==> src/rtl/rename_pkg.sv <==
// rename_pkg: shared widths, architectural/physical register counts, the
// reset mapping for the alias table, the free-list initial contents and the
// per-slot renamed-operand bundle carried in the output register.
package rename_pkg;

  localparam int unsigned INST_ID_BITS = 6;
  localparam int unsigned PRN_BITS     = 6;
  localparam int unsigned ARN_BITS     = 5;
  localparam int unsigned MAX_OPERANDS = 3;
  localparam int unsigned FU_COUNT     = 4;
  localparam int unsigned FREE_PORTS   = 2;

  localparam int unsigned ARCH_REGS = 1 << ARN_BITS;
  localparam int unsigned PRN_COUNT = 1 << PRN_BITS;
  // Number of PRNs not bound to an architectural register after reset.
  localparam int unsigned FREE_INIT = PRN_COUNT - ARCH_REGS;
  // Free-list occupancy counter, wide enough to hold PRN_COUNT.
  localparam int unsigned CNT_BITS  = PRN_BITS + 1;
  // Per-instruction operand counter (0..MAX_OPERANDS).
  localparam int unsigned OPC_BITS  = $clog2(MAX_OPERANDS + 1);

  // One slot of a renamed instruction: source lookup plus destination alloc.
  typedef struct packed {
    logic                src_valid;
    logic                src_ready;
    logic [PRN_BITS-1:0] src_prn;
    logic                dst_valid;
    logic [PRN_BITS-1:0] dst_prn;
    logic [PRN_BITS-1:0] dst_prev;
  } rename_op_t;

  // Architectural register a maps to physical register a out of reset.
  function automatic logic [PRN_BITS-1:0] reset_map(input logic [ARN_BITS-1:0] a);
    return PRN_BITS'(a);
  endfunction

  // Free-list slot idx after reset: ARCH_REGS.. in ascending order, rest unused.
  function automatic logic [PRN_BITS-1:0] free_init_entry(input int unsigned idx);
    return (idx < FREE_INIT) ? PRN_BITS'(ARCH_REGS + idx) : '0;
  endfunction

endpackage

==> src/rtl/rename_free_list.sv <==
// free_list: circular buffer of free PRNs with PRN_COUNT entries.
//   pop_cnt        in   number of PRNs taken from the head this cycle
//   peek_prn[k]    out  entry at head+k (what the k-th pop would return)
//   push_valid/prn in   PRNs returned by commit, appended at tail in port order
//   count          out  current occupancy (registered; excludes this cycle's pushes)
// Head/tail are PRN_BITS wide so they wrap modulo PRN_COUNT for free.
module free_list
  import rename_pkg::*;
(
  input  logic                clk,
  input  logic                rst,
  input  logic [OPC_BITS-1:0] pop_cnt,
  output logic [PRN_BITS-1:0] peek_prn   [MAX_OPERANDS],
  input  logic                push_valid [FREE_PORTS],
  input  logic [PRN_BITS-1:0] push_prn   [FREE_PORTS],
  output logic [CNT_BITS-1:0] count
);

  logic [PRN_BITS-1:0] mem_q [PRN_COUNT];
  logic [PRN_BITS-1:0] mem_d [PRN_COUNT];
  logic [PRN_BITS-1:0] head_q, head_d;
  logic [PRN_BITS-1:0] tail_q, tail_d;
  logic [CNT_BITS-1:0] count_q, count_d;
  logic [CNT_BITS-1:0] push_n_c;

  // Head-relative read window for the allocating slots.
  always_comb begin
    for (int k = 0; k < int'(MAX_OPERANDS); k++) begin
      peek_prn[k] = mem_q[head_q + PRN_BITS'(k)];
    end
  end

  // Compacted tail writes, head advance and occupancy update.
  always_comb begin
    mem_d    = mem_q;
    tail_d   = tail_q;
    push_n_c = '0;
    for (int p = 0; p < int'(FREE_PORTS); p++) begin
      if (push_valid[p]) begin
        mem_d[tail_d] = push_prn[p];
        tail_d        = tail_d + PRN_BITS'(1);
        push_n_c      = push_n_c + CNT_BITS'(1);
      end
    end
    head_d  = head_q + PRN_BITS'(pop_cnt);
    count_d = count_q - CNT_BITS'(pop_cnt) + push_n_c;
  end

  always_ff @(posedge clk or posedge rst) begin
    if (rst) begin
      for (int unsigned i = 0; i < PRN_COUNT; i++) begin
        mem_q[i] <= free_init_entry(i);
      end
      head_q  <= '0;
      tail_q  <= PRN_BITS'(FREE_INIT);
      count_q <= CNT_BITS'(FREE_INIT);
    end else begin
      mem_q   <= mem_d;
      head_q  <= head_d;
      tail_q  <= tail_d;
      count_q <= count_d;
    end
  end

  // Over-return (or pop underflow wrapping the counter) means a PRN leak upstream.
  always_ff @(posedge clk) begin
    if (!rst) begin
      assert (count_d <= CNT_BITS'(FREE_INIT))
        else $error("free_list overflow: next count %0d", count_d);
    end
  end

  assign count = count_q;

endmodule

==> src/rtl/rename_stage.sv <==
// rename_stage: maps decoded architectural operands onto physical registers
// and hands one renamed instruction per cycle to the issue queue.
//   in_valid/in_ready        decode handshake (in_ready independent of in_valid)
//   in_inst_id/raw/pc        pass-through payload
//   src_*/dst_*              architectural operand slots
//   inst_valid/queue_ready   registered output handshake to the issue queue
//   prn_input*               renamed sources and their readiness
//   prn_output*/prn_prev     allocated destinations and their prior mappings
//   set_prn_ready/set_prn    FU wakeup broadcasts (clear busy bits)
//   free_valid/free_prn      PRNs returned by commit
// Optional: define RENAME_STATS_EN to add saturating stat_* counters.
module rename_stage
  import rename_pkg::*;
(
  input  logic                    clk,
  input  logic                    rst,
  input  logic                    in_valid,
  output logic                    in_ready,
  input  logic [INST_ID_BITS-1:0] in_inst_id,
  input  logic [31:0]             in_raw_instr,
  input  logic [63:0]             in_pc,
  input  logic                    src_valid        [MAX_OPERANDS],
  input  logic [ARN_BITS-1:0]     src_arn          [MAX_OPERANDS],
  input  logic                    dst_valid        [MAX_OPERANDS],
  input  logic [ARN_BITS-1:0]     dst_arn          [MAX_OPERANDS],
  output logic                    inst_valid,
  input  logic                    queue_ready,
  output logic [INST_ID_BITS-1:0] inst_id,
  output logic [31:0]             raw_instr,
  output logic [63:0]             instr_pc,
  output logic                    prn_input_valid  [MAX_OPERANDS],
  output logic                    prn_input_ready  [MAX_OPERANDS],
  output logic [PRN_BITS-1:0]     prn_input        [MAX_OPERANDS],
  output logic                    prn_output_valid [MAX_OPERANDS],
  output logic [PRN_BITS-1:0]     prn_output       [MAX_OPERANDS],
  output logic [PRN_BITS-1:0]     prn_prev         [MAX_OPERANDS],
  input  logic                    set_prn_ready    [FU_COUNT][MAX_OPERANDS],
  input  logic [PRN_BITS-1:0]     set_prn          [FU_COUNT][MAX_OPERANDS],
  input  logic                    free_valid       [FREE_PORTS],
  input  logic [PRN_BITS-1:0]     free_prn         [FREE_PORTS]
`ifdef RENAME_STATS_EN
  ,
  output logic [31:0]             stat_renamed,
  output logic [31:0]             stat_stall_freelist,
  output logic [31:0]             stat_stall_iq
`endif
);

  logic [PRN_BITS-1:0]     rat_q [ARCH_REGS];
  logic [PRN_BITS-1:0]     rat_d [ARCH_REGS];
  logic [PRN_COUNT-1:0]    busy_q, busy_d;
  rename_op_t              ops_q [MAX_OPERANDS];
  rename_op_t              ops_d [MAX_OPERANDS];
  logic                    inst_valid_q, inst_valid_d;
  logic [INST_ID_BITS-1:0] inst_id_q, inst_id_d;
  logic [31:0]             raw_instr_q, raw_instr_d;
  logic [63:0]             instr_pc_q, instr_pc_d;

  logic [PRN_COUNT-1:0]    wake_vec_c;
  logic [OPC_BITS-1:0]     need_c;
  logic                    accept_c;
  logic                    hold_c;
  logic                    conflict_c;
  logic [OPC_BITS-1:0]     pop_cnt_c;
  logic [PRN_BITS-1:0]     alloc_prn_c [MAX_OPERANDS];
  logic [PRN_BITS-1:0]     peek_prn    [MAX_OPERANDS];
  logic [CNT_BITS-1:0]     fl_count;

  // Flatten all FU wakeup broadcasts into one PRN-indexed vector.
  always_comb begin
    wake_vec_c = '0;
    for (int f = 0; f < int'(FU_COUNT); f++) begin
      for (int k = 0; k < int'(MAX_OPERANDS); k++) begin
        if (set_prn_ready[f][k]) wake_vec_c[set_prn[f][k]] = 1'b1;
      end
    end
  end

  // Destination count and capacity gating; this cycle's frees are not counted.
  always_comb begin
    need_c = '0;
    for (int i = 0; i < int'(MAX_OPERANDS); i++) begin
      need_c = need_c + OPC_BITS'(dst_valid[i]);
    end
  end

  assign in_ready  = (!inst_valid_q || queue_ready) && (fl_count >= CNT_BITS'(need_c));
  assign accept_c  = in_valid && in_ready;
  assign hold_c    = inst_valid_q && !queue_ready;
  assign pop_cnt_c = accept_c ? need_c : '0;

  // Used destination slots take consecutive free-list entries, lowest slot first.
  always_comb begin
    logic [OPC_BITS-1:0] idx;
    idx = '0;
    for (int i = 0; i < int'(MAX_OPERANDS); i++) begin
      alloc_prn_c[i] = peek_prn[idx];
      if (dst_valid[i]) idx = idx + OPC_BITS'(1);
    end
  end

  free_list u_free_list (
    .clk        (clk),
    .rst        (rst),
    .pop_cnt    (pop_cnt_c),
    .peek_prn   (peek_prn),
    .push_valid (free_valid),
    .push_prn   (free_prn),
    .count      (fl_count)
  );

  // Output register, RAT and busy-table next state.
  always_comb begin
    ops_d        = ops_q;
    rat_d        = rat_q;
    inst_valid_d = inst_valid_q;
    inst_id_d    = inst_id_q;
    raw_instr_d  = raw_instr_q;
    instr_pc_d   = instr_pc_q;
    conflict_c   = 1'b0;
    // Wakeups clear first so a same-cycle allocation of that PRN wins.
    busy_d       = busy_q & ~wake_vec_c;

    if (hold_c) begin
      // Keep collecting wakeups for sources of the stalled instruction.
      for (int i = 0; i < int'(MAX_OPERANDS); i++) begin
        if (ops_q[i].src_valid && wake_vec_c[ops_q[i].src_prn]) ops_d[i].src_ready = 1'b1;
      end
    end else if (accept_c) begin
      inst_valid_d = 1'b1;
      inst_id_d    = in_inst_id;
      raw_instr_d  = in_raw_instr;
      instr_pc_d   = in_pc;
      // Sources read the RAT as it stood before this instruction's writes.
      for (int i = 0; i < int'(MAX_OPERANDS); i++) begin
        ops_d[i].src_valid = src_valid[i];
        ops_d[i].src_prn   = src_valid[i] ? rat_q[src_arn[i]] : '0;
        ops_d[i].src_ready = src_valid[i] &&
                             (!busy_q[rat_q[src_arn[i]]] || wake_vec_c[rat_q[src_arn[i]]]);
      end
      // Slots apply in ascending order: a repeated dst_arn ends on the higher
      // slot's PRN, and its prn_prev is the lower slot's PRN so that every
      // superseded mapping is returned exactly once at commit.
      for (int i = 0; i < int'(MAX_OPERANDS); i++) begin
        ops_d[i].dst_valid = dst_valid[i];
        ops_d[i].dst_prn   = '0;
        ops_d[i].dst_prev  = '0;
        if (dst_valid[i]) begin
          ops_d[i].dst_prn          = alloc_prn_c[i];
          ops_d[i].dst_prev         = rat_d[dst_arn[i]];
          rat_d[dst_arn[i]]         = alloc_prn_c[i];
          busy_d[alloc_prn_c[i]]    = 1'b1;
          if (wake_vec_c[alloc_prn_c[i]]) conflict_c = 1'b1;
        end
      end
    end else begin
      inst_valid_d = 1'b0;
    end
  end

  always_ff @(posedge clk or posedge rst) begin
    if (rst) begin
      for (int unsigned a = 0; a < ARCH_REGS; a++) begin
        rat_q[a] <= reset_map(ARN_BITS'(a));
      end
      for (int i = 0; i < int'(MAX_OPERANDS); i++) begin
        ops_q[i] <= '0;
      end
      busy_q       <= '0;
      inst_valid_q <= 1'b0;
      inst_id_q    <= '0;
      raw_instr_q  <= '0;
      instr_pc_q   <= '0;
    end else begin
      rat_q        <= rat_d;
      ops_q        <= ops_d;
      busy_q       <= busy_d;
      inst_valid_q <= inst_valid_d;
      inst_id_q    <= inst_id_d;
      raw_instr_q  <= raw_instr_d;
      instr_pc_q   <= instr_pc_d;
    end
  end

  // A wakeup for a PRN that is still on the free list cannot happen legally.
  always_ff @(posedge clk) begin
    if (!rst) begin
      assert (!conflict_c) else $error("rename_stage: wakeup hits a PRN being allocated");
    end
  end

  assign inst_valid = inst_valid_q;
  assign inst_id    = inst_id_q;
  assign raw_instr  = raw_instr_q;
  assign instr_pc   = instr_pc_q;

  always_comb begin
    for (int i = 0; i < int'(MAX_OPERANDS); i++) begin
      prn_input_valid[i]  = ops_q[i].src_valid;
      prn_input_ready[i]  = ops_q[i].src_ready;
      prn_input[i]        = ops_q[i].src_prn;
      prn_output_valid[i] = ops_q[i].dst_valid;
      prn_output[i]       = ops_q[i].dst_prn;
      prn_prev[i]         = ops_q[i].dst_prev;
    end
  end

`ifdef RENAME_STATS_EN
  logic [31:0] stat_renamed_q, stat_renamed_d;
  logic [31:0] stat_stall_fl_q, stat_stall_fl_d;
  logic [31:0] stat_stall_iq_q, stat_stall_iq_d;

  // Saturating event counters.
  always_comb begin
    stat_renamed_d  = stat_renamed_q;
    stat_stall_fl_d = stat_stall_fl_q;
    stat_stall_iq_d = stat_stall_iq_q;
    if (accept_c && (stat_renamed_q != 32'hFFFF_FFFF))
      stat_renamed_d = stat_renamed_q + 32'd1;
    if (in_valid && (fl_count < CNT_BITS'(need_c)) && (stat_stall_fl_q != 32'hFFFF_FFFF))
      stat_stall_fl_d = stat_stall_fl_q + 32'd1;
    if (in_valid && hold_c && (stat_stall_iq_q != 32'hFFFF_FFFF))
      stat_stall_iq_d = stat_stall_iq_q + 32'd1;
  end

  always_ff @(posedge clk or posedge rst) begin
    if (rst) begin
      stat_renamed_q  <= '0;
      stat_stall_fl_q <= '0;
      stat_stall_iq_q <= '0;
    end else begin
      stat_renamed_q  <= stat_renamed_d;
      stat_stall_fl_q <= stat_stall_fl_d;
      stat_stall_iq_q <= stat_stall_iq_d;
    end
  end

  assign stat_renamed        = stat_renamed_q;
  assign stat_stall_freelist = stat_stall_fl_q;
  assign stat_stall_iq       = stat_stall_iq_q;
`endif

endmodule

==> config.mk <==
export PLATFORM = ihp-sg13g2
export DESIGN_NAME = rename_stage
export DESIGN_NICKNAME = d
export VERILOG_FILES = /design/src/rtl/rename_pkg.sv /design/src/rtl/rename_free_list.sv /design/src/rtl/rename_stage.sv
export SDC_FILE = /design/constraint.sdc
export NUM_CORES = 2
export LEC_CHECK = 0
export ABC_AREA = 0
export BUFFER_PORTS_ARGS = -buffer_cell sg13g2_buf_1
export CAP_MARGIN = 0
export CORE_MARGIN = 18
export CORE_UTILIZATION = 35
export DETAILED_ROUTE_END_ITERATION = 10
export SLEW_MARGIN = 30
export SYNTH_ARGS = -nofsm -noshare
export SYNTH_HDL_FRONTEND = slang
export SYNTH_SLANG_ARGS = --single-unit
==> constraint.sdc <==
create_clock -name clk -period 26.1 [get_ports clk]
set_clock_uncertainty 0.05 [all_clocks]
set_input_delay 7.83 -clock clk [delete_from_list [all_inputs] [get_ports clk]]
set_output_delay 7.83 -clock clk [all_outputs]
set_load 0.01 [all_outputs]
==> results by group <==
Die
  – Die outline area: approximately 470000 sq um
  – Die Wd: 685 um
  – Number of tap cells inserted: 0
  – Floorplan row count: around 170
  – Height of the chip: roughly 700 um
  – Starting Density: 35.2%
  – Placeable Area: between 400000 and 500000 sq um
  – Number of primary I/O pins: between 400 and 500

Clock network
  – Number of buffers added for setup after CTS: 0
  – CTS H-Tree Depth: 4
  – Number of buffers on the longest clock path: 3
  – Clock tree root buffer cell: sg13g2_buf_16
  – Worst-path clk slew: 0.03 ns
  – Hold bufs inserted after CTS: 0
  – CTS-repair resized insts: 0
  – Clock sink total: roughly 830
  – Clock buffers created by TritonCTS: 121
  – Clock network latency to the later pin of the worst-skew pair: 0.41 ns
  – CTS tree: done

Outcome
  – Violated checks: max-fanout violations
  – Result of the run: complete, but fails checks

STA
  – Unrepaired setup endpoints after global routing: no
  – Number of endpoints failing setup at the final stage: 0
  – Total count of hold-check failures in the final report: 0
  – Minimum setup slack in the final design: 9.18 ns
  – Max-slew headroom: 41.2%
  – Min Tclk post-route: around 17 ns
  – Post-route fraction of the period consumed by the critical path: 64.8%
  – Total negative slack: 0 ns
  – Measured slew at the worst slew-check pin: 1.47 ns
  – Fmax: ~0.059 GHz
  – Max-slew violation count: 0
  – Number of max-fanout violations in the final report: 1

Place
  – Detailed Place HPWL: around 460000 um
  – Port-buffer cells: 406
  – Routability cong.: slightly above 0.8
  – Worst slack after detailed placement: slightly above 9 ns

Power and ir drop
  – Register share of total power: a little under two fifths
  – Switching power as a share of total power: about 42%
  – Power density over the cells: between 50 and 60 nW/um^2
  – Leakage power figure: 17700 nW
  – Maximum ir drop on the vdd rail: around 3.0 mV
  – NetSw: 3.31 mW
  – Cell internal power dissipation: approximately 4.5 mW
  – Clk pwr share: between 10 and 15%
  – Final Power: 7.87 mW
  – Comb pwr share: 48.1%

Synth
  – Average footprint of a synthesized cell: around 14 sq um
  – Synthesized area: 147000 sq um
  – Total number of yosys warnings: 1
  – Sequential share of the synthesized area: roughly 27%
  – Post-synthesis sequential element count: around 830
  – Net count after synthesis: approximately 11000
  – Count of unique library cells instantiated by Yosys: 40
  – Post-synthesis instance total: between 10000 and 15000

Global route
  – Antenna violations before repair: 8
  – Total routing resource utilization after global routing: 14.5%
  – Vias in the first global route: around 82000
  – Total global routing overflow: 0
  – Pin count of the biggest net entering global routing: 17
  – Global-route wire length before repair: approximately 750000 um

Routing
  – Number of remaining DRC errors: 0
  – Average wire length per cell after detail routing: approximately 54 um
  – Overall via count from detail_route: 90400
  – Final antenna-violating net count: 0
  – Initial detailed-routing violation count: about 13000
  – Drt pass-1 iters: 8
  – Routed wire length: roughly 560000 um
  – Via density per instance: 8.81

Setup path
  – Startpoint Class: input port
  – Setup crit end kind: primary output
  – Crit path max fanout: 8
  – Data required time of the worst path: between 15 and 20 ns
  – Critical setup path kind: in2out
  – Reg2reg setup slack: roughly 20 ns
  – Arrival time at the worst endpoint: 9.04 ns

Job
  – Total of max-cap violations: 0

Final layout
  – Fin util: 34.7%
  – Share of cells above drive strength 1: roughly 1.7%
  – Net count reported at finish: about 10000
  – Area growth syn-to-layout: -1.20%

Min path
  – Type of the worst min-delay path: reg2reg
## synthesized netlist by cell type
cell type / n / area share [%]
sg13g2_dfrbpq_1: 825 / 27
sg13g2_mux2_1: 455 / 5.6
sg13g2_buf_1: 1246 / 6.1
sg13g2_buf_8: 124 / 2.0
sg13g2_and3_1: 34 / 0.29
sg13g2_nand2b_2: 1 / 0.0099
sg13g2_and2_1: 119 / 0.73
sg13g2_inv_2: 6 / 0.030
sg13g2_nand4_1: 152 / 1.1
sg13g2_a221oi_1: 154 / 1.5
sg13g2_nor3_1: 535 / 3.3
sg13g2_inv_1: 282 / 1.0
sg13g2_a22oi_1: 559 / 4.1
sg13g2_nor2_1: 885 / 4.4
sg13g2_nor2b_2: 1 / 0.0086
sg13g2_or3_1: 18 / 0.16
sg13g2_buf_4: 167 / 1.6
sg13g2_a21oi_2: 3 / 0.030
sg13g2_a21o_1: 141 / 1.2
sg13g2_nor2b_1: 108 / 0.67
sg13g2_and4_1: 49 / 0.48
sg13g2_a21oi_1: 515 / 3.2
sg13g2_o21ai_1: 816 / 5.0
sg13g2_nor3_2: 5 / 0.055
sg13g2_xor2_1: 5 / 0.049
sg13g2_nand2_1: 1298 / 6.4
sg13g2_mux4_1: 478 / 12
sg13g2_nand3b_1: 69 / 0.60
sg13g2_inv_4: 1 / 0.0074
sg13g2_or2_1: 106 / 0.65
sg13g2_nand2b_1: 250 / 1.5
sg13g2_nand2_2: 8 / 0.059
sg13g2_buf_2: 435 / 2.7
sg13g2_nand3_1: 243 / 1.5
sg13g2_buf_16: 12 / 0.37
sg13g2_nor2_2: 14 / 0.10
sg13g2_nor4_2: 10 / 0.15
sg13g2_nor4_1: 395 / 2.9
sg13g2_or4_1: 14 / 0.14
sg13g2_xnor2_1: 32 / 0.32
## state kept, by name (all words and copies together), names as in the netlist
register	count
inst_id	6
prn_prev	18
prn_output	18
inst_valid	1
raw_instr	32
busy_q	64
rat_q	192
instr_pc	64
prn_input_ready	3
u_free_list.count	7
u_free_list.tail_q	6
u_free_list.mem_q	384
prn_output_valid	3
prn_input_valid	3
prn_input	18
u_free_list.head_q	6
## worst max-delay path, cell delays in order
cell and delay, ns:
sg13g2_buf_1 0.30, sg13g2_nor2b_1 0.21, sg13g2_o21ai_1 0.07, sg13g2_a21o_1 0.12
sg13g2_a21oi_1 0.23, sg13g2_nor2_1 0.12, sg13g2_buf_1 0.14
## layout by cell type, fill, tap and decap left out, types with 18 or more instances in the layout
master and n:
sg13g2_a21o_1 141, sg13g2_a21oi_1 515, sg13g2_a221oi_1 154, sg13g2_a22oi_1 559
sg13g2_and2_1 119, sg13g2_and3_1 34, sg13g2_and4_1 49, sg13g2_buf_1 1547
sg13g2_buf_16 129, sg13g2_dfrbpq_1 825, sg13g2_inv_1 285, sg13g2_mux2_1 455
sg13g2_mux4_1 478, sg13g2_nand2_1 1298, sg13g2_nand2b_1 250, sg13g2_nand3_1 243
sg13g2_nand3b_1 69, sg13g2_nand4_1 152, sg13g2_nor2_1 885, sg13g2_nor2b_1 108
sg13g2_nor3_1 535, sg13g2_nor4_1 395, sg13g2_o21ai_1 816, sg13g2_or2_1 106
sg13g2_or3_1 18, sg13g2_xnor2_1 32
## final timing paths
check / cells after the start / end / from
max in group asynchronous: 10 / rat_q[67] / rst
min: 1 / u_free_list.count[6] / u_free_list.count[6]
min in group asynchronous: 3 / u_free_list.mem_q[208] / rst
max: 7 / in_ready / dst_valid[0]
max reg2reg: 19 / prn_prev[5] / u_free_list.head_q[0]
min reg2reg: 1 / u_free_list.count[6] / u_free_list.count[6]
## per-stage QoR
stage	cells	cell area [sq um]	hold WS (ns)
after floorplan	10600	147000	0.208
after CTS	10300	146000	0.234
after global placement	10100	140000	0.218
after detailed placement	10100	140000	0.224
final	10300	146000	0.230
after global routing	10300	146000	0.243
## routing by layer
metal | wire (um) | up-vias | global-route usage [%]
Metal5 | 22900 | - | 1.28
Metal4 | 92500 | 1783 | 4.23
Metal3 | 242000 | 9203 | 23.6
Metal2 | 202000 | 42000 | 29.9
Metal1 | - | 37500 | -
## power by group through the flow
stage          registers [mW]  logic [mW]  clock network, mW
2_1_floorplan            2.62        3.02                  0
3_3_place_gp             2.93        3.58                  0
3_5_place_dp             2.94        3.60                  0
4_1_cts                  2.92        3.61               1.12
5_1_grt                  2.97        3.89               1.17
6_report                 2.95        3.78               1.13
## logic make-up (layout without fill, tap and decap cells)
| logic type | count (synthesis) | after routing | synth area share, % |
|---|---|---|---|
| DFF | 825 | 825 | 27.4 |
| other | 0 | 1 | 0 |
| muxes | 933 | 933 | 18.0 |
| AOI/OAI and AO/OA | 2188 | 2188 | 15.1 |
| buffers and inverters | 2273 | 1969 | 13.9 |
| and+or+nand+nor | 4314 | 4314 | 25.2 |
| xor gates and xnor gates | 37 | 37 | 0.365 |
## cell type report
| class | count | area, sq um |
|---|---|---|
| clock buffer | 129 | 5850 |
| inverter | 289 | 1590 |
| timing repair buffer | 1547 | 11200 |
| multi-input combinational | 7472 | 86400 |
| fill | 27500 | 273000 |
| sequential | 825 | 40400 |
| clock inverter | 4 | 27.2 |
| antenna | 1 | 5.44 |
No activity file was read; power rests on OpenSTA's default activity.
